==> src/rtl/data_mem_access_ctrl.sv <==
// MEM-stage data memory access controller for the RV32IM pipeline.
// Turns the pipelined READ_WRITE op code into one word-wide req/ack
// transaction, stalls the pipeline via BUSYWAIT and returns extended load data.
// Optional build macro: DMEM_TIMEOUT_EN adds a REQ-state watchdog that
// aborts after TIMEOUT_CYCLES cycles without MEM_ACK and flags BUS_ERROR.
//
// state | meaning
// IDLE  | waiting for a valid, aligned access
// REQ   | MEM_REQ high, waiting for MEM_ACK (or timeout)
// DONE  | transaction finished, BUSYWAIT low, pipeline advances
`timescale 1ns/1ps

module data_mem_access_ctrl #(
    parameter int unsigned TIMEOUT_CYCLES = 255
) (
    input  logic        CLK,
    input  logic        RESET,
    input  logic [31:0] ADDRESS,
    input  logic [31:0] WRITE_DATA,
    input  logic [3:0]  READ_WRITE,
    output logic [31:0] READ_DATA,
    output logic        BUSYWAIT,
    output logic        MISALIGNED,
    output logic        BUS_ERROR,
    output logic        MEM_REQ,
    output logic        MEM_WE,
    output logic [31:0] MEM_ADDR,
    output logic [31:0] MEM_WDATA,
    output logic [3:0]  MEM_BYTE_EN,
    input  logic [31:0] MEM_RDATA,
    input  logic        MEM_ACK
);

    typedef enum logic [1:0] {
        IDLE = 2'd0,
        REQ  = 2'd1,
        DONE = 2'd2
    } state_t;

    state_t      state;
    state_t      state_nxt;

    logic        valid;
    logic [2:0]  op;
    logic        is_store;
    logic        is_half;
    logic        is_word;
    logic        misaligned;
    logic        access_start;
    logic        timeout_hit;
    logic [31:0] wdata_lane;
    logic [3:0]  be_lane;
    logic [31:0] load_ext;
    logic [7:0]  byte_sel;
    logic [15:0] half_sel;
    logic [2:0]  op_q;
    logic [1:0]  addr_lo_q;

    assign valid      = READ_WRITE[3];
    assign op         = READ_WRITE[2:0];
    assign is_store   = op[2] & (op[1] | op[0]);
    assign is_half    = (op == 3'b001) | (op == 3'b100) | (op == 3'b110);
    assign is_word    = (op == 3'b010) | (op == 3'b111);
    assign misaligned = (is_half & ADDRESS[0]) | (is_word & (ADDRESS[1:0] != 2'b00));
    assign MISALIGNED = valid & misaligned;

    // Combinational so a new op stalls the pipeline in its very first cycle.
    assign access_start = (state == IDLE) & valid & ~misaligned;
    assign BUSYWAIT     = access_start | (state == REQ);

`ifdef DMEM_TIMEOUT_EN
    localparam int unsigned TMO_W = $clog2(TIMEOUT_CYCLES + 1);

    logic [TMO_W-1:0] tmo_cnt;

    // An ack on the same edge as the terminal count wins, hence the ~MEM_ACK term.
    assign timeout_hit = (state == REQ) & ~MEM_ACK
                         & (tmo_cnt == TMO_W'(TIMEOUT_CYCLES - 1));

    // REQ-cycle counter, held at zero outside REQ so it is clear on entry.
    always_ff @(posedge CLK or negedge RESET) begin
        if (!RESET) begin
            tmo_cnt   <= '0;
            BUS_ERROR <= 1'b0;
        end else begin
            if (state != REQ)
                tmo_cnt <= '0;
            else
                tmo_cnt <= tmo_cnt + 1'b1;
            BUS_ERROR <= timeout_hit;
        end
    end
`else
    assign timeout_hit = 1'b0;
    assign BUS_ERROR   = 1'b0;
`endif

    // State register.
    always_ff @(posedge CLK or negedge RESET) begin
        if (!RESET)
            state <= IDLE;
        else
            state <= state_nxt;
    end

    // Next-state logic.
    always_comb begin
        state_nxt = state;
        case (state)
            IDLE:    if (access_start) state_nxt = REQ;
            REQ:     if (MEM_ACK || timeout_hit) state_nxt = DONE;
            DONE:    state_nxt = IDLE;
            default: state_nxt = IDLE;
        endcase
    end

    // Store lane replication and byte enables from the live op.
    always_comb begin
        wdata_lane = WRITE_DATA;
        be_lane    = 4'b1111;
        case (op)
            3'b101: begin
                wdata_lane = {4{WRITE_DATA[7:0]}};
                be_lane    = 4'b0001 << ADDRESS[1:0];
            end
            3'b110: begin
                wdata_lane = {2{WRITE_DATA[15:0]}};
                be_lane    = ADDRESS[1] ? 4'b1100 : 4'b0011;
            end
            default: begin
                wdata_lane = WRITE_DATA;
                be_lane    = 4'b1111;
            end
        endcase
    end

    // Lane select and extension of the returned word, using the latched op.
    always_comb begin
        byte_sel = MEM_RDATA[7:0];
        case (addr_lo_q)
            2'd1:    byte_sel = MEM_RDATA[15:8];
            2'd2:    byte_sel = MEM_RDATA[23:16];
            2'd3:    byte_sel = MEM_RDATA[31:24];
            default: byte_sel = MEM_RDATA[7:0];
        endcase
        half_sel = addr_lo_q[1] ? MEM_RDATA[31:16] : MEM_RDATA[15:0];
        case (op_q)
            3'b000:  load_ext = {{24{byte_sel[7]}}, byte_sel};
            3'b001:  load_ext = {{16{half_sel[15]}}, half_sel};
            3'b011:  load_ext = {24'h0, byte_sel};
            3'b100:  load_ext = {16'h0, half_sel};
            default: load_ext = MEM_RDATA;
        endcase
    end

    // Memory-side registers: latch the access on entry to REQ, retire on ack/timeout.
    always_ff @(posedge CLK or negedge RESET) begin
        if (!RESET) begin
            READ_DATA   <= '0;
            MEM_REQ     <= 1'b0;
            MEM_WE      <= 1'b0;
            MEM_ADDR    <= '0;
            MEM_WDATA   <= '0;
            MEM_BYTE_EN <= '0;
            op_q        <= '0;
            addr_lo_q   <= '0;
        end else if (access_start) begin
            MEM_REQ     <= 1'b1;
            MEM_WE      <= is_store;
            MEM_ADDR    <= {ADDRESS[31:2], 2'b00};
            MEM_WDATA   <= wdata_lane;
            MEM_BYTE_EN <= be_lane;
            op_q        <= op;
            addr_lo_q   <= ADDRESS[1:0];
        end else if ((state == REQ) && (MEM_ACK || timeout_hit)) begin
            MEM_REQ <= 1'b0;
            if (!MEM_WE)
                READ_DATA <= MEM_ACK ? load_ext : 32'h0000_0000;
        end
    end

endmodule

==> config.mk <==
export PLATFORM = asap7
export DESIGN_NAME = data_mem_access_ctrl
export DESIGN_NICKNAME = d
export VERILOG_FILES = /design/src/rtl/data_mem_access_ctrl.sv
export SDC_FILE = /design/constraint.sdc
export NUM_CORES = 1
export LEC_CHECK = 0
export ABC_AREA = 1
export BUFFER_PORTS_ARGS = -buffer_cell BUFx2_ASAP7_75t_R
export CAP_MARGIN = 0
export CORE_MARGIN = 1
export CORE_UTILIZATION = 54
export CORNER = BC
export DETAILED_ROUTE_END_ITERATION = 6
export GPL_TIMING_DRIVEN = 1
export PLACE_DENSITY = 0.8
export SETUP_SLACK_MARGIN = 5.0
export SLEW_MARGIN = 20
export SYNTH_ARGS = -nofsm -noshare
export SYNTH_HDL_FRONTEND = slang
export SYNTH_SLANG_ARGS = --single-unit
==> constraint.sdc <==
# times in ps, capacitances in fF
create_clock -name CLK -period 260 [get_ports CLK]
set_clock_uncertainty 20 [all_clocks]
set_input_delay 26 -clock CLK [delete_from_list [all_inputs] [get_ports CLK]]
set_output_delay 26 -clock CLK [all_outputs]
set_load 3 [all_outputs]
==> asap7_excerpts/config.mk <==
# Some lines of asap7/config.mk
# The design's config.mk overrides what is set with ?=.
export DONT_USE_CELLS          = *x1p*_ASAP7* *xp*_ASAP7*
export DONT_USE_CELLS          += SDF* ICG*
export IO_PLACER_H             ?= M4
export IO_PLACER_V             ?= M5
export MIN_ROUTING_LAYER       ?= M2
export MIN_CLK_ROUTING_LAYER   ?= M4
export MAX_ROUTING_LAYER       ?= M7
==> asap7_excerpts/tech.lef <==
# Some lines of asap7/lef/asap7_tech_1x_201209.lef
LAYER M1
  TYPE ROUTING ;
  DIRECTION VERTICAL ;
  PITCH 0.036 ;
  WIDTH 0.018 ;
END M1
LAYER M2
  TYPE ROUTING ;
  DIRECTION HORIZONTAL ;
  WIDTH 0.018 ;
  PITCH 0.045 0.036 ;
END M2
LAYER M3
  TYPE ROUTING ;
  DIRECTION VERTICAL ;
  PITCH 0.036 ;
  WIDTH 0.018 ;
END M3
LAYER M4
  TYPE ROUTING ;
  DIRECTION HORIZONTAL ;
  PITCH 0.048 ;
  WIDTH 0.024 ;
END M4
LAYER M5
  TYPE ROUTING ;
  DIRECTION VERTICAL ;
  PITCH 0.048 ;
  WIDTH 0.024 ;
END M5
LAYER M6
  TYPE ROUTING ;
  DIRECTION HORIZONTAL ;
  PITCH 0.064 ;
  WIDTH 0.032 ;
END M6
LAYER M7
  TYPE ROUTING ;
  DIRECTION VERTICAL ;
  PITCH 0.064 ;
  WIDTH 0.032 ;
  TYPE ROUTING ;
  DIRECTION VERTICAL ;
END M7
# Some lines of asap7/lef/asap7sc7p5t_28_R_1x_220121a.lef
SITE asap7sc7p5t
  CLASS CORE ;
  SIZE 0.054 BY 0.270 ;
END asap7sc7p5t
==> asap7_excerpts/setRC.tcl <==
# Some lines of asap7/setRC.tcl
# kohm/um and fF/um, for estimates until the routed wires are extracted.
set_layer_rc -layer M2 -resistance 4.62311E-02 -capacitance 1.84542E-01
set_layer_rc -layer M3 -resistance 3.63251E-02 -capacitance 1.53955E-01
set_layer_rc -layer M4 -resistance 2.03083E-02 -capacitance 1.89434E-01
set_layer_rc -layer M5 -resistance 1.93005E-02 -capacitance 1.71593E-01
set_layer_rc -layer M6 -resistance 1.18619E-02 -capacitance 1.76146E-01
set_layer_rc -layer M7 -resistance 1.25311E-02 -capacitance 1.47030E-01
set_wire_rc -signal -resistance 3.23151E-02 -capacitance 1.73323E-01
set_wire_rc -clock -resistance 5.13971E-02 -capacitance 1.44549E-01
==> asap7_excerpts/cells.lib <==
/* An excerpt, not the whole library; the values are those that the flow read. Cells: for some kinds
   of gate, the type with the most instances after synthesis (run 1). It also covers part of the
   worst setup path after synthesis (run 1). Some of that path's arcs have their delay table, in
   full. All files have the units and conditions of the first. Other cells, attributes and tables
   are omitted. */
/* asap7/lib/NLDM/asap7sc7p5t_INVBUF_RVT_FF_nldm_220122.lib.gz */
library (asap7sc7p5t_INVBUF_RVT_FF_nldm_211120) {
  delay_model : table_lookup;
  capacitive_load_unit (1,ff);
  leakage_power_unit : "1pW";
  time_unit : "1ps";
  voltage_unit : "1V";
  nom_temperature : 0;
  nom_voltage : 0.77;
  operating_conditions (PVT_0P77V_0C) {
    process : 1;
    temperature : 0;
    voltage : 0.77;
  }
  lu_table_template (delay_template_7x7_x1) {
    variable_1 : input_net_transition;
    variable_2 : total_output_net_capacitance;
  }
  cell (BUFx3_ASAP7_75t_R) {
    area : 0.08748;
    pin (Y) {
      direction : output;
      function : "A";
      timing () {
        related_pin : "A";
        timing_sense : positive_unate;
        timing_type : combinational;
        cell_rise (delay_template_7x7_x1) {
          index_1 ("5, 10, 20, 40, 80, 160, 320");
          index_2 ("1.44, 2.88, 5.76, 11.52, 23.04, 46.08, 92.16");
          values ( \
            "11.5991, 13.2707, 16.1685, 21.4832, 31.7658, 52.1587, 92.8633", \
            "13.1278, 14.7776, 17.6644, 22.9715, 33.2555, 53.6453, 94.3518", \
            "15.8255, 17.495, 20.3944, 25.6585, 35.9459, 56.3511, 97.0527", \
            "19.397, 21.1285, 24.0605, 29.4169, 39.6587, 60.0748, 100.767", \
            "24.01, 25.8579, 28.8689, 34.2457, 44.549, 64.9698, 105.804", \
            "29.7434, 31.8028, 35.0564, 40.4207, 50.6544, 71.1613, 111.883", \
            "36.184, 38.5544, 42.1955, 48.0169, 58.3653, 78.6883, 119.356" \
          );
        }
      }
    }
    pin (A) {
      direction : input;
      capacitance : 0.693513;
    }
  }
  cell (INVx1_ASAP7_75t_R) {
    area : 0.04374;
    leakage_power () {
      value : 32.6162;
    }
    pin (Y) {
      direction : output;
      function : "!A";
    }
    pin (A) {
      direction : input;
      capacitance : 0.683716;
    }
  }
}
/* asap7/lib/NLDM/asap7sc7p5t_OA_RVT_FF_nldm_211120.lib.gz */
library (asap7sc7p5t_OA_RVT_FF_nldm_211120) {
  lu_table_template (delay_template_7x7_x1) {
    variable_1 : input_net_transition;
    variable_2 : total_output_net_capacitance;
  }
  cell (OAI21x1_ASAP7_75t_R) {
    area : 0.11664;
    leakage_power () {
      value : 91.5746;
    }
    pin (Y) {
      direction : output;
      function : "(!A1 * !A2) + (!B)";
      timing () {
        related_pin : "A1";
        timing_sense : negative_unate;
        timing_type : combinational;
        cell_rise (delay_template_7x7_x1) {
          index_1 ("5, 10, 20, 40, 80, 160, 320");
          index_2 ("0.72, 1.44, 2.88, 5.76, 11.52, 23.04, 46.08");
          values ( \
            "7.6241, 9.54004, 13.247, 20.5936, 35.1885, 64.3767, 122.719", \
            "9.12952, 11.0154, 14.7337, 22.0504, 36.7651, 65.9289, 124.215", \
            "11.6419, 13.9745, 17.9575, 25.3339, 39.8842, 68.9281, 127.262", \
            "15.0582, 18.0923, 23.2044, 31.831, 46.4458, 75.3441, 133.735", \
            "19.9028, 23.8258, 30.5066, 41.588, 58.9753, 88.3953, 146.111", \
            "27.3357, 32.2726, 40.6349, 55.1452, 78.124, 113.971, 172.629", \
            "39.0794, 45.3435, 56.0742, 74.0835, 104.022, 150.002, 223.298" \
          );
        }
      }
    }
    pin (A1) {
      direction : input;
      capacitance : 1.23921;
    }
    pin (A2) {
      direction : input;
      capacitance : 1.07892;
    }
    pin (B) {
      direction : input;
      capacitance : 1.37889;
    }
  }
}
/* asap7/lib/NLDM/asap7sc7p5t_SIMPLE_RVT_FF_nldm_211120.lib.gz */
library (asap7sc7p5t_SIMPLE_RVT_FF_nldm_250407) {
  lu_table_template (delay_template_7x7) {
    variable_1 : input_net_transition;
    variable_2 : total_output_net_capacitance;
  }
  cell (AND3x1_ASAP7_75t_R) {
    area : 0.08748;
    pin (Y) {
      direction : output;
      function : "(A * B * C)";
      timing () {
        related_pin : "A";
        timing_sense : positive_unate;
        timing_type : combinational;
        cell_rise (delay_template_7x7) {
          index_1 ("5, 10, 20, 40, 80, 160, 320");
          index_2 ("0.72, 1.44, 2.88, 5.76, 11.52, 23.04, 46.08");
          values ( \
            "16.0344, 18.6404, 23.0903, 31.0843, 46.3355, 76.5464, 136.823", \
            "17.3127, 19.9042, 24.3472, 32.3537, 47.6155, 77.8285, 138.107", \
            "19.8466, 22.4517, 26.9087, 34.9106, 50.1874, 80.3965, 140.697", \
            "23.2598, 25.891, 30.4629, 38.6268, 53.9673, 84.1819, 144.492", \
            "28.0943, 30.7526, 35.2763, 43.4149, 58.9087, 89.3045, 149.595", \
            "34.8629, 37.6854, 42.2992, 50.426, 65.7889, 96.2693, 156.899", \
            "44.3464, 47.5245, 52.4611, 60.7998, 76.2058, 106.644, 167.15" \
          );
        }
      }
    }
    pin (A) {
      direction : input;
      capacitance : 0.653322;
    }
    pin (B) {
      direction : input;
      capacitance : 0.612447;
    }
    pin (C) {
      direction : input;
      capacitance : 0.645417;
    }
  }
  cell (NAND2x1_ASAP7_75t_R) {
    area : 0.08748;
    cell_leakage_power : 73.0228;
    leakage_power () {
      value : 73.0228;
    }
    pin (Y) {
      direction : output;
      function : "(!A) + (!B)";
    }
    pin (A) {
      direction : input;
      capacitance : 1.07898;
    }
    pin (B) {
      direction : input;
      capacitance : 1.08055;
    }
  }
}
/* asap7/lib/NLDM/asap7sc7p5t_SEQ_RVT_FF_nldm_220123.lib */
library (asap7sc7p5t_SEQ_RVT_FF_nldm_220123) {
  cell (DFFASRHQNx1_ASAP7_75t_R) {
    area : 0.37908;
    leakage_power () {
      value : 190.671;
    }
    pin (QN) {
      direction : output;
      function : "IQN";
    }
    pin (CLK) {
      direction : input;
      capacitance : 0.503152;
    }
    pin (D) {
      direction : input;
      capacitance : 0.623429;
    }
    pin (RESETN) {
      direction : input;
      capacitance : 0.802909;
    }
    pin (SETN) {
      direction : input;
      capacitance : 1.16446;
    }
    ff (IQN,IQNN) {
      clear : "!SETN";
      clocked_on : "CLK";
      next_state : "!D";
      preset : "!RESETN";
    }
  }
}
---- Use of the excerpt's cells after synthesis (run 1) ----
instances and area
  library cell      count  area of all instances (µm²)
  INVx1             122    5.336
  DFFASRHQNx1       107    40.562
  NAND2x1           106    9.273
  OAI21x1           99     11.547
  BUFx3             8      0.700
  AND3x1            4      0.350
  other types (17)  272    26.623
  total             718    94.391

---- Worst setup path after synthesis (run 1), arc by arc ----
OpenSTA, ideal clock, no wires.
start of the path
  path type ............................... reg2reg
  clock arrival at the launching flip-flop .. 0.0 ps
arcs
  library cell  pins       edge in and out  input slew (ps)  load capacitance (fF)  cell delay (ps)
  DFFASRHQNx1   CLK -> QN  rise -> fall     0.0              2.10                   41.8
  INVx1         A -> Y     fall -> rise     22.6             1.84                   13.4
  AND3x1        A -> Y     rise -> rise     16.6             0.58                   18.5
  BUFx2         A -> Y     rise -> rise     8.7              6.10                   20.9
  AND2x2        A -> Y     rise -> rise     21.0             0.69                   16.2
  BUFx3         A -> Y     rise -> rise     6.5              7.53                   18.3
  INVx1         A -> Y     rise -> fall     18.1             2.42                   12.5
  BUFx2         A -> Y     fall -> fall     15.8             9.37                   27.2
  AO21x1        B -> Y     fall -> fall     26.0             1.22                   20.7
  OAI21x1       A1 -> Y    fall -> rise     9.9              0.62                   8.8
end of the path
  arrival ................................. 198.2 ps
  data required time ...................... 225.0 ps
  path slack .............................. 26.8 ps

==> metrics.cfg, run 1 <==
[floorplan]
core_um2=170.8
top_level_ports=208
dieArea_um2=231.7
die_h_um=15.22
die_width_um=15.22
rows=48
start_util_pct=55.28

[place]
dp_hpwl_mm=1.627
dp_slack_ps=37.32
placed_cells=1113
dpl_cell_area_um2=116.5
place_congestion=0.5922
port_buffers=204

[setup_path]
path_cells=NAND3x1, NOR2x2, BUFx6f, AO21x1, BUFx2
cp.arrival_ps=197
start_kind=flop
crit_buf_inv=2
cp_slowest_cell=DFFASRHQNx1
required_ps=214
r2r-start=state[1]$_DFFE_PN0P_
crit_path_max_fanout=6
crit_family=flip-flops
max_stage_delay_ps=49
startpoint=state[1]$_DFFE_PN0P_
path_class=reg -> out
crit_path_end_kind=output pin

[sta]
clock.fmax_mhz=4112
rsz0062_at_grt=false
setup_tns_ps=0
worst_slew_pin_slew_ps=78.75
setup_ws_ps=16.84
post-route-period-util_pct=93.52
holdWs_ps=0.9589
hold_viol=0
slew_headroom_pct=75.39
period_needed_ps=243.2
finalSetupViolCount=0
report.final.slew_viol_count=0

[cts]
clock_tree.buffer_depth=2
cts_max_level=3
cts-root-buf=BUFx4
numCtsBuffers=9
clk_pin_slew_ps=23
cts_tree=built
clkSinkCount=107
clock_latency_ps=51
post_cts_resized=0

[pwr]
power_density_nw_per_um2=26310
p_leak_uw=0.07268
ir_worst_vdd_uv=7173

[global_routing]
gr-total-overflow=0
first_global_vias=8161
grt_max_degree=35
grt_use_total_pct=13.20
grt_pass1_wl_mm=3.939

[worst_hold_path]
hp-start=MEM_RDATA[22]
min_path_type=in -> reg

[cells_and_area]
layoutNonFillerInstCount=1463
antenna_cells=0
ff_latch_area_um2=40.56
nets=1466
syn2layout_area_growth_pct=51.47
drive_gt1_share_pct=46.38
stdcell_area_um2=143.0
multi_input_area_um2=44.92
fillers=700

[detailed_routing]
drt-pass1-iter-count=4
drc_errors=0
drt_iter0_markers=164
drtAntennaViolNets=0
vias_per_cell=6.221
route.m4.wl_um=352
vias=9102
m2Wirelength_um=807
routed_wl_mm=2.762
highest_layer=M7
m3_length_mm=1.463
wire_per_inst_um=1.888

[synthesis]
syn_inst=718
synth.most_common_cell=INVx1
synth_area_um2=94.39
yosys_warnings=1
async_reset_ff_share_pct=100.0
avgSynthCellArea_um2=0.1315
yosysTopAreaCell=DFFASRHQNx1
synth_area_leaders=DFFASRHQNx1 (43%), OAI21x1 (12%), NAND2x1 (9.8%)
synth_commonest_cells=INVx1 (122), DFFASRHQNx1 (107), NAND2x1 (106)
synth_top_flop_cell=DFFASRHQNx1
seq_area_frac_synth_pct=42.97
post-synth-top-area-fraction_pct=42.97
ys_types=23
ys_ff_latch=107

[job]
drv_cap=0

[outcome]
status=finished clean

-- path summary, 6_finish.rpt --
| path | end | slack (ps) | depth (start not counted) |
|---|---|---|---|
| worst max-delay path | BUSYWAIT | 17 | 5 |
| worst min register to register | MEM_ADDR[19]$_DFFE_PN0P_ | 19 | 1 |
| max in group asynchronous | op_q[0]$_DFFE_PN0P_ | 183 | 5 |
| worst min-delay path | READ_DATA[22]$_DFFE_PN0P_ | 1 | 5 |
| worst max register to register | READ_DATA[25]$_DFFE_PN0P_ | 20 | 8 |
| min in group asynchronous | addr_lo_q[1]$_DFFE_PN0P_ | 9 | 5 |
-- metrics by stage --
step	power, µW	utilization, %
5_1_grt	3882	83.73
3_3_place_gp	3115	68.23
3_5_place_dp	3129	68.23
6_report	3761	83.73
4_1_cts	3650	79.18
2_1_floorplan	2633	-
-- metal layers --
| layer | vias up | GRT usage (%) |
|---|---|---|
| M7 | - | 0 |
| M6 | 4 | 0 |
| M5 | 4 | 4.468 |
| M4 | 149 | 4.122 |
| M3 | 815 | 27.86 |
| M2 | 4710 | 28.06 |
| M1 | 3420 | - |
-- cell usage in the layout (no fill, tap or decap), drive strengths merged --
master and instances:
OA21 17, AOI21 78, BUF 580, AND3 4, CKINVDC 1, OR3 1, AO22 8, NAND2 106
TIELO 3, NOR3 1, NAND3 2, TIEHI 107, AND2 30, AO21 32, XNOR2 1, INV 126
OAI21 99, AOI22 1, NOR2 63, DFFASRHQN 107
-- registers in the layout, summed over array words and instances (netlist names) --
name         count
MEM_WDATA       32
READ_DATA       32
MEM_ADDR        30
MEM_BYTE_EN      4
op_q             3
addr_lo_q        2
state            2
MEM_REQ          1
MEM_WE           1
-- worst min-delay path: cells and delay by family --
kind	cells	cell delay (ps)
buffers and inverters	3	33
AOI/OAI and AO/OA	2	26
-- cells by family (layout without fill, tap and decap cells) --
| family | after synthesis | count (layout) | share of synthesized area, % |
|---|---|---|---|
| other | 2 | 110 | 0.09268 |
| AND/OR/NAND/NOR | 207 | 207 | 19.48 |
| buffers and inverters | 166 | 707 | 9.345 |
| flip-flops | 107 | 107 | 42.97 |
| AO/OA/AOI/OAI | 235 | 235 | 27.94 |
| XOR/XNOR | 1 | 1 | 0.1699 |
-- power by group --
part           total, µW  internal [µW]  switching (µW)
sequential          1180            999             178
clock                359            139             220
combinational       2220            914            1310
-- final cells by class --
cell class                 count  share of cell area (%)
tie                          110                   3.365
tap                           96                   1.958
timing repair buffer         569                   29.77
sequential                   107                   28.37
inverter                     123                   3.773
clock inverter                 4                  0.4181
clock buffer                  11                  0.9280
multi-input combinational    443                   31.42
-- repair_timing --
action / CTS / global route
hold buffers: 229 / 98
pin swaps: 1 / 2
hold endpoints to repair: 126 / 43
setup buffers: 1 / 7
endpoints found under the setup margin: 1 / 1
Note: power is estimated with default switching activity, not from simulation.
==> run 2, diff against run 1 <==
Settings changed: CORE_UTILIZATION 54 to 40, CTS_BUF_LIST from default to BUFx16f_ASAP7_75t_R, PLACE_DENSITY 0.8 to 0.62.
==> metrics.cfg, run 2 (synthesis results as in run 1) <==
[cts]
cts_setup_buffers=0  ; -1
numCtsBuffers=9  ; unchanged
cts_max_level=3  ; unchanged
clkSinkCount=107  ; unchanged
cts-root-buf=BUFx16f
clk_pin_slew_ps=13  ; -10 ps
clock_tree.buffer_depth=2  ; unchanged
cts_tree=built
clock_latency_ps=38  ; -12 ps

[sta]
holdWs_ps=2.444  ; +1.485 ps
worst_slew_pin_slew_ps=147.6  ; +68.83 ps
rsz0062_at_grt=false
clock.fmax_mhz=4191  ; +1.9%
hold_viol=0  ; unchanged
setup_tns_ps=0  ; unchanged
finalSetupViolCount=0  ; unchanged
post-route-period-util_pct=91.78  ; -1.7 points
period_needed_ps=238.6  ; -4.540 ps
report.final.slew_viol_count=0  ; unchanged
slew_headroom_pct=53.88  ; -22 points

[cells_and_area]
final_common_cell=BUFx2
fillers=1290  ; +84%
drive_gt1_share_pct=39.19  ; -7.2 points
layout_common_cells=BUFx2 (382), INVx1 (123), DFFASRHQNx1 (107), TIEHIx1 (107), NAND2x1 (106)
utilization_pct=57.51  ; -26 points
nets=1306  ; -11%
syn2layout_area_growth_pct=40.78
antenna_cells=0  ; unchanged
layoutNonFillerInstCount=1319  ; -9.8%
largestRegisters=MEM_WDATA: 32 flops, READ_DATA: 32 flops, MEM_ADDR: 30 flops

[place]
port_buffers=204  ; unchanged
placed_cells=1126  ; +1.2%
place_congestion=0.5694  ; -3.9%
dp_hpwl_mm=1.695  ; +4.2%

[floorplan]
dieArea_um2=301.4  ; +30%
rows=56  ; +17%
top_level_ports=208  ; unchanged
die_h_um=17.36  ; +14%
die_width_um=17.36  ; +14%
core_um2=231.1  ; +35%
start_util_pct=40.85  ; -14 points

[worst_hold_path]
whs_path_depth=5  ; unchanged
min_path_type=in -> reg

[global_routing]
grt_max_degree=77  ; +120%
first_global_vias=7738  ; -5.2%
grt_pass1_wl_mm=3.773  ; -4.2%
gr-usage-m3_pct=18.66  ; -9.2 points
grt_use_total_pct=9.652  ; -3.6 points
grt_util_m2_pct=22.37  ; -5.7 points
gr-max-usage-layer=M2
gr-total-overflow=0  ; unchanged
grt_use_m4_pct=3.477  ; -0.65 points

[detailed_routing]
route.m4.wl_um=244  ; -31%
vias=7988  ; -12%
drt_iter0_markers=149  ; -9.1%
routed_wl_mm=2.335  ; -15%
m3_length_mm=1.101  ; -25%
drc_errors=0  ; unchanged
wire_per_inst_um=1.770  ; -6.2%
m2Wirelength_um=877  ; +8.7%
drtAntennaViolNets=0  ; unchanged
drt-pass1-iter-count=4  ; unchanged
vias_per_cell=6.056  ; -2.7%

[setup_path]
required_ps=264  ; +50 ps
start_kind=flop
r2r_cells=7  ; -1
crit_path_max_fanout=10  ; +4
crit_path_end_kind=flop
cp.arrival_ps=242  ; +45 ps
path_class=reg -> reg

[pwr]
p_leak_uw=0.06465  ; -11%
ir_worst_vdd_uv=7773  ; +8.4%
power_density_nw_per_um2=28400  ; +7.9%

[outcome]
status=finished clean

[job]
drv_cap=0  ; unchanged

## run 2: cell types whose count changed in the layout (fill, tap and decap cells not counted), sizes merged
cell / previous run / this run
INV: 126 / 129
CKINVDC: 1 / 0
BUF: 580 / 418
## run 2: worst paths after layout
kind                                               start                        end  slack, ps
worst max-delay path                 op_q[2]$_DFFE_PN0P_  READ_DATA[13]$_DFFE_PN0P_         21
worst min-delay path                         ADDRESS[13]   MEM_ADDR[13]$_DFFE_PN0P_          2
worst max register to register       op_q[2]$_DFFE_PN0P_  READ_DATA[13]$_DFFE_PN0P_         21
worst min register to register  MEM_ADDR[13]$_DFFE_PN0P_   MEM_ADDR[13]$_DFFE_PN0P_         18
max in group asynchronous                          RESET   MEM_ADDR[18]$_DFFE_PN0P_        171
min in group asynchronous                          RESET  MEM_WDATA[29]$_DFFE_PN0P_         10
## run 2: timing repair
action                    CTS  global route
resized for setup           0             0
hold endpoints to repair  193             1
hold buffers              177             1
## run 2: metal layers
layer  vias to the layer above  part of all wire, %
M7                           -                    0
M6                           0                    0
M5                           0                  4.8
M4                         126                   10
M3                         480                   47
M2                        4282                   38
M1                        3100                    -
## run 2: area by class of cell
class	count	area (µm²)	area share [%]
multi-input combinational	443	44.92	33.81
sequential	107	40.56	30.52
timing repair buffer	409	30.62	23.04
inverter	123	5.395	4.060
tie	110	4.811	3.621
tap	112	3.266	2.458
clock buffer	9	2.887	2.172
clock inverter	6	0.4228	0.3182
## run 2: power breakdown
group	switching, µW	internal, µW
clock	245	325
combinational	1240	786
sequential	165	1010
## run 2: per-stage QoR
| step | power [µW] | cell area (µm²) | setup WS [ps] |
|---|---|---|---|
| 6_report | 3774 | 132.9 | 21.37 |
| 3_5_place_dp | 3144 | 116.6 | 24.05 |
| 3_3_place_gp | 3136 | 116.6 | 27.82 |
| 2_1_floorplan | 2633 | 99.11 | 26.75 |
| 4_1_cts | 3792 | 132.8 | 21.18 |
| 5_1_grt | 3914 | 132.9 | 11.26 |
## run 2: critical path, cell delays in order (launching register included)
cell	delay, ps
DFFASRHQNx1	44
INVx1	23
NOR2x1	21
NOR2x1	15
INVx2	21
NAND2x1	48
NOR2x1	18
OAI21x1	11
==> run 3, diff against run 2 <==
Settings changed: ABC_AREA 1 to 0, GPL_ROUTABILITY_DRIVEN from default to 0.
==> metrics.cfg, run 3 <==
[sta]
finalSetupViolCount=0  ; unchanged
report.final.slew_viol_count=0  ; unchanged
holdWs_ps=3.123  ; +0.6786 ps
clock.fmax_mhz=4223  ; +0.78%
rsz0062_at_grt=false
worst_slew_pin_slew_ps=91.82  ; -55.76 ps
slew_headroom_pct=71.31  ; +17 points
post-route-period-util_pct=91.07  ; -0.71 points
hold_viol=0  ; unchanged
setup_tns_ps=0  ; unchanged
period_needed_ps=236.8  ; -1.842 ps

[setup_path]
crit_path_max_fanout=14  ; +4
path_class=reg -> out
r2r_cells=7  ; unchanged
start_kind=flop
cp.arrival_ps=191  ; -51 ps
crit_path_end_kind=output pin
required_ps=214  ; -50 ps

[detailed_routing]
vias=7466  ; -6.5%
drtAntennaViolNets=0  ; unchanged
vias_per_cell=6.196  ; +2.3%
wire_per_inst_um=1.855  ; +4.8%
drt_iter0_markers=197  ; +32%
drt-pass1-iter-count=4  ; unchanged
routed_wl_mm=2.235  ; -4.3%
drc_errors=0  ; unchanged

[synthesis]
synth_top_flop_cell=DFFASRHQNx1
synth.most_common_cell=INVx1
synth_area_um2=88.43  ; -6.3%
synth_area_leaders=DFFASRHQNx1 (46%), OA21x2 (10%), NAND2x1 (7.7%)
avgSynthCellArea_um2=0.1386  ; +5.4%
seq_area_frac_synth_pct=45.87  ; +2.9 points
synth_commonest_cells=INVx1 (114), DFFASRHQNx1 (107), OA21x2 (87)
yosysTopAreaCell=DFFASRHQNx1
ys_ff_latch=107  ; unchanged
yosys_warnings=1  ; unchanged
syn_inst=638  ; -11%
post-synth-top-area-fraction_pct=45.87  ; +2.9 points
async_reset_ff_share_pct=100.0  ; unchanged
ys_types=32  ; +39%

[pwr]
p_leak_uw=0.06258  ; -3.2%
ir_worst_vdd_uv=8110  ; +4.3%
power_density_nw_per_um2=28010  ; -1.4%

[place]
port_buffers=204  ; unchanged
placed_cells=1031  ; -8.4%
dp_hpwl_mm=1.585  ; -6.5%

[floorplan]
die_width_um=16.87  ; -2.8%
dieArea_um2=284.5  ; -5.6%
start_util_pct=40.99  ; +0.14 points
die_h_um=16.87  ; -2.8%
rows=54  ; -3.6%
top_level_ports=208  ; unchanged
core_um2=215.7  ; -6.6%

[worst_hold_path]
min_path_type=in -> reg
whs_path_depth=4  ; -1

[cells_and_area]
largestRegisters=MEM_WDATA: 32 flops, READ_DATA: 32 flops, MEM_ADDR: 30 flops
layoutNonFillerInstCount=1205  ; -8.6%
antenna_cells=0  ; unchanged
final_common_cell=BUFx2
fillers=1250  ; -3.1%
multi_input_area_um2=37.49  ; -17%
nets=1195  ; -8.5%
ff_latch_area_um2=40.56  ; unchanged
drive_gt1_share_pct=50.23  ; +11 points
layout_common_cells=BUFx2 (361), INVx1 (114), DFFASRHQNx1 (107), TIEHIx1 (107), OA21x2 (87)
syn2layout_area_growth_pct=39.62

[outcome]
status=finished clean

[job]
drv_cap=0  ; unchanged

[cts]
clock_latency_ps=39  ; about the same
clkSinkCount=107  ; unchanged
cts-root-buf=BUFx16f
post_cts_resized=0  ; unchanged
cts_tree=built
cts_max_level=3  ; unchanged
clk_pin_slew_ps=10  ; -2 ps
clock_tree.buffer_depth=2  ; unchanged
numCtsBuffers=9  ; unchanged

[global_routing]
grt_max_degree=48  ; -38%
gr-total-overflow=0  ; unchanged
grt_use_total_pct=9.585  ; -0.067 points
grt_pass1_wl_mm=3.546  ; -6.0%
first_global_vias=7262  ; -6.2%

==> run 3: cell types whose count changed in the layout (fill, tap and decap cells not counted), moves of 9 or more <==
| cell | previous run | this run |
|---|---|---|
| OAI21x1 | 99 | 5 |
| AOI21x1 | 78 | 18 |
| AO21x1 | 32 | 51 |
| OR3x1 | 1 | 14 |
| INVx1 | 123 | 114 |
| BUFx2 | 382 | 361 |
| AND2x2 | 30 | 48 |
| OA222x2 | 0 | 9 |
| AOI22x1 | 1 | 17 |
| NOR2x1 | 62 | 3 |
| OA21x2 | 17 | 87 |
| NAND2x1 | 106 | 78 |
==> run 3: area by class of cell <==
type / instances / share of cell area (%)
sequential: 107 / 32.85
clock buffer: 9 / 2.338
multi-input combinational: 368 / 30.36
tap: 108 / 2.551
clock inverter: 7 / 0.8385
tie: 110 / 3.897
inverter: 115 / 4.098
timing repair buffer: 381 / 23.06
==> run 3: metrics by stage <==
| step | util, % | power, µW | worst slack, ps | area, µm² |
|---|---|---|---|---|
| finish | 57.23 | 3458 | 23.22 | 123.5 |
| global route | 57.23 | 3571 | 15.07 | 123.5 |
| CTS | 57.20 | 3469 | 20.85 | 123.4 |
| detailed placement | 50.07 | 2822 | 33.04 | 108.0 |
| global placement | 50.07 | 2817 | 34.80 | 108.0 |
| floorplan | - | 2423 | 48.24 | 93.15 |
==> run 3: kinds of logic (layout without fill, tap and decap cells) <==
| family | after synthesis | after routing | synth area share [%] |
|---|---|---|---|
| AND/OR/NAND/NOR | 150 | 150 | 14.87 |
| XOR/XNOR | 1 | 1 | 0.1814 |
| buffers and inverters | 161 | 512 | 11.64 |
| other | 2 | 110 | 0.09893 |
| AO/OA/AOI/OAI | 217 | 217 | 27.34 |
| flip-flops | 107 | 107 | 45.87 |
==> run 3: routing by layer <==
layer | routed length [µm] | vias up | global-route usage, %
M1 | - | 2880 | -
M2 | 824 | 3993 | 21.52
M3 | 1061 | 488 | 19.17
M4 | 248 | 105 | 3.103
M5 | 100 | 0 | 3.185
M6 | 0 | 0 | 0
M7 | 0 | - | 0
==> run 3: power by group <==
group	internal, µW	switching, µW	total (µW)
Combinational	808	846	1650
Clock	332	262	594
Sequential	1010	200	1210
Total	2150	1310	3460
==> run 3: path summary, 6_finish.rpt <==
path	start	end	slack, ps
setup / recovery	state[0]$_DFFE_PN0P_	BUSYWAIT	23
hold / removal	MEM_RDATA[23]	READ_DATA[23]$_DFFE_PN0P_	3
setup reg to reg	state[0]$_DFFE_PN0P_	MEM_ADDR[22]$_DFFE_PN0P_	25
hold reg to reg	MEM_REQ$_DFFE_PN0P_	MEM_REQ$_DFFE_PN0P_	19
max in group asynchronous	RESET	MEM_WDATA[8]$_DFFE_PN0P_	177
min in group asynchronous	RESET	MEM_ADDR[11]$_DFFE_PN0P_	9
==> run 3: critical path, stage by stage, from the launching register on <==
cell,delay [ps]
DFFASRHQNx1,54
AND3x1,24
INVx1,7
AO21x2,21
BUFx6f,18
OAI21x1,7
BUFx2,19
==> run 3: repair_timing <==
action | 4_1_cts | 5_1_grt
endpoints found under the setup margin | 1 | 0
setup buffers | 1 | 0
hold endpoints to repair | 122 | 2
hold buffers | 156 | 1
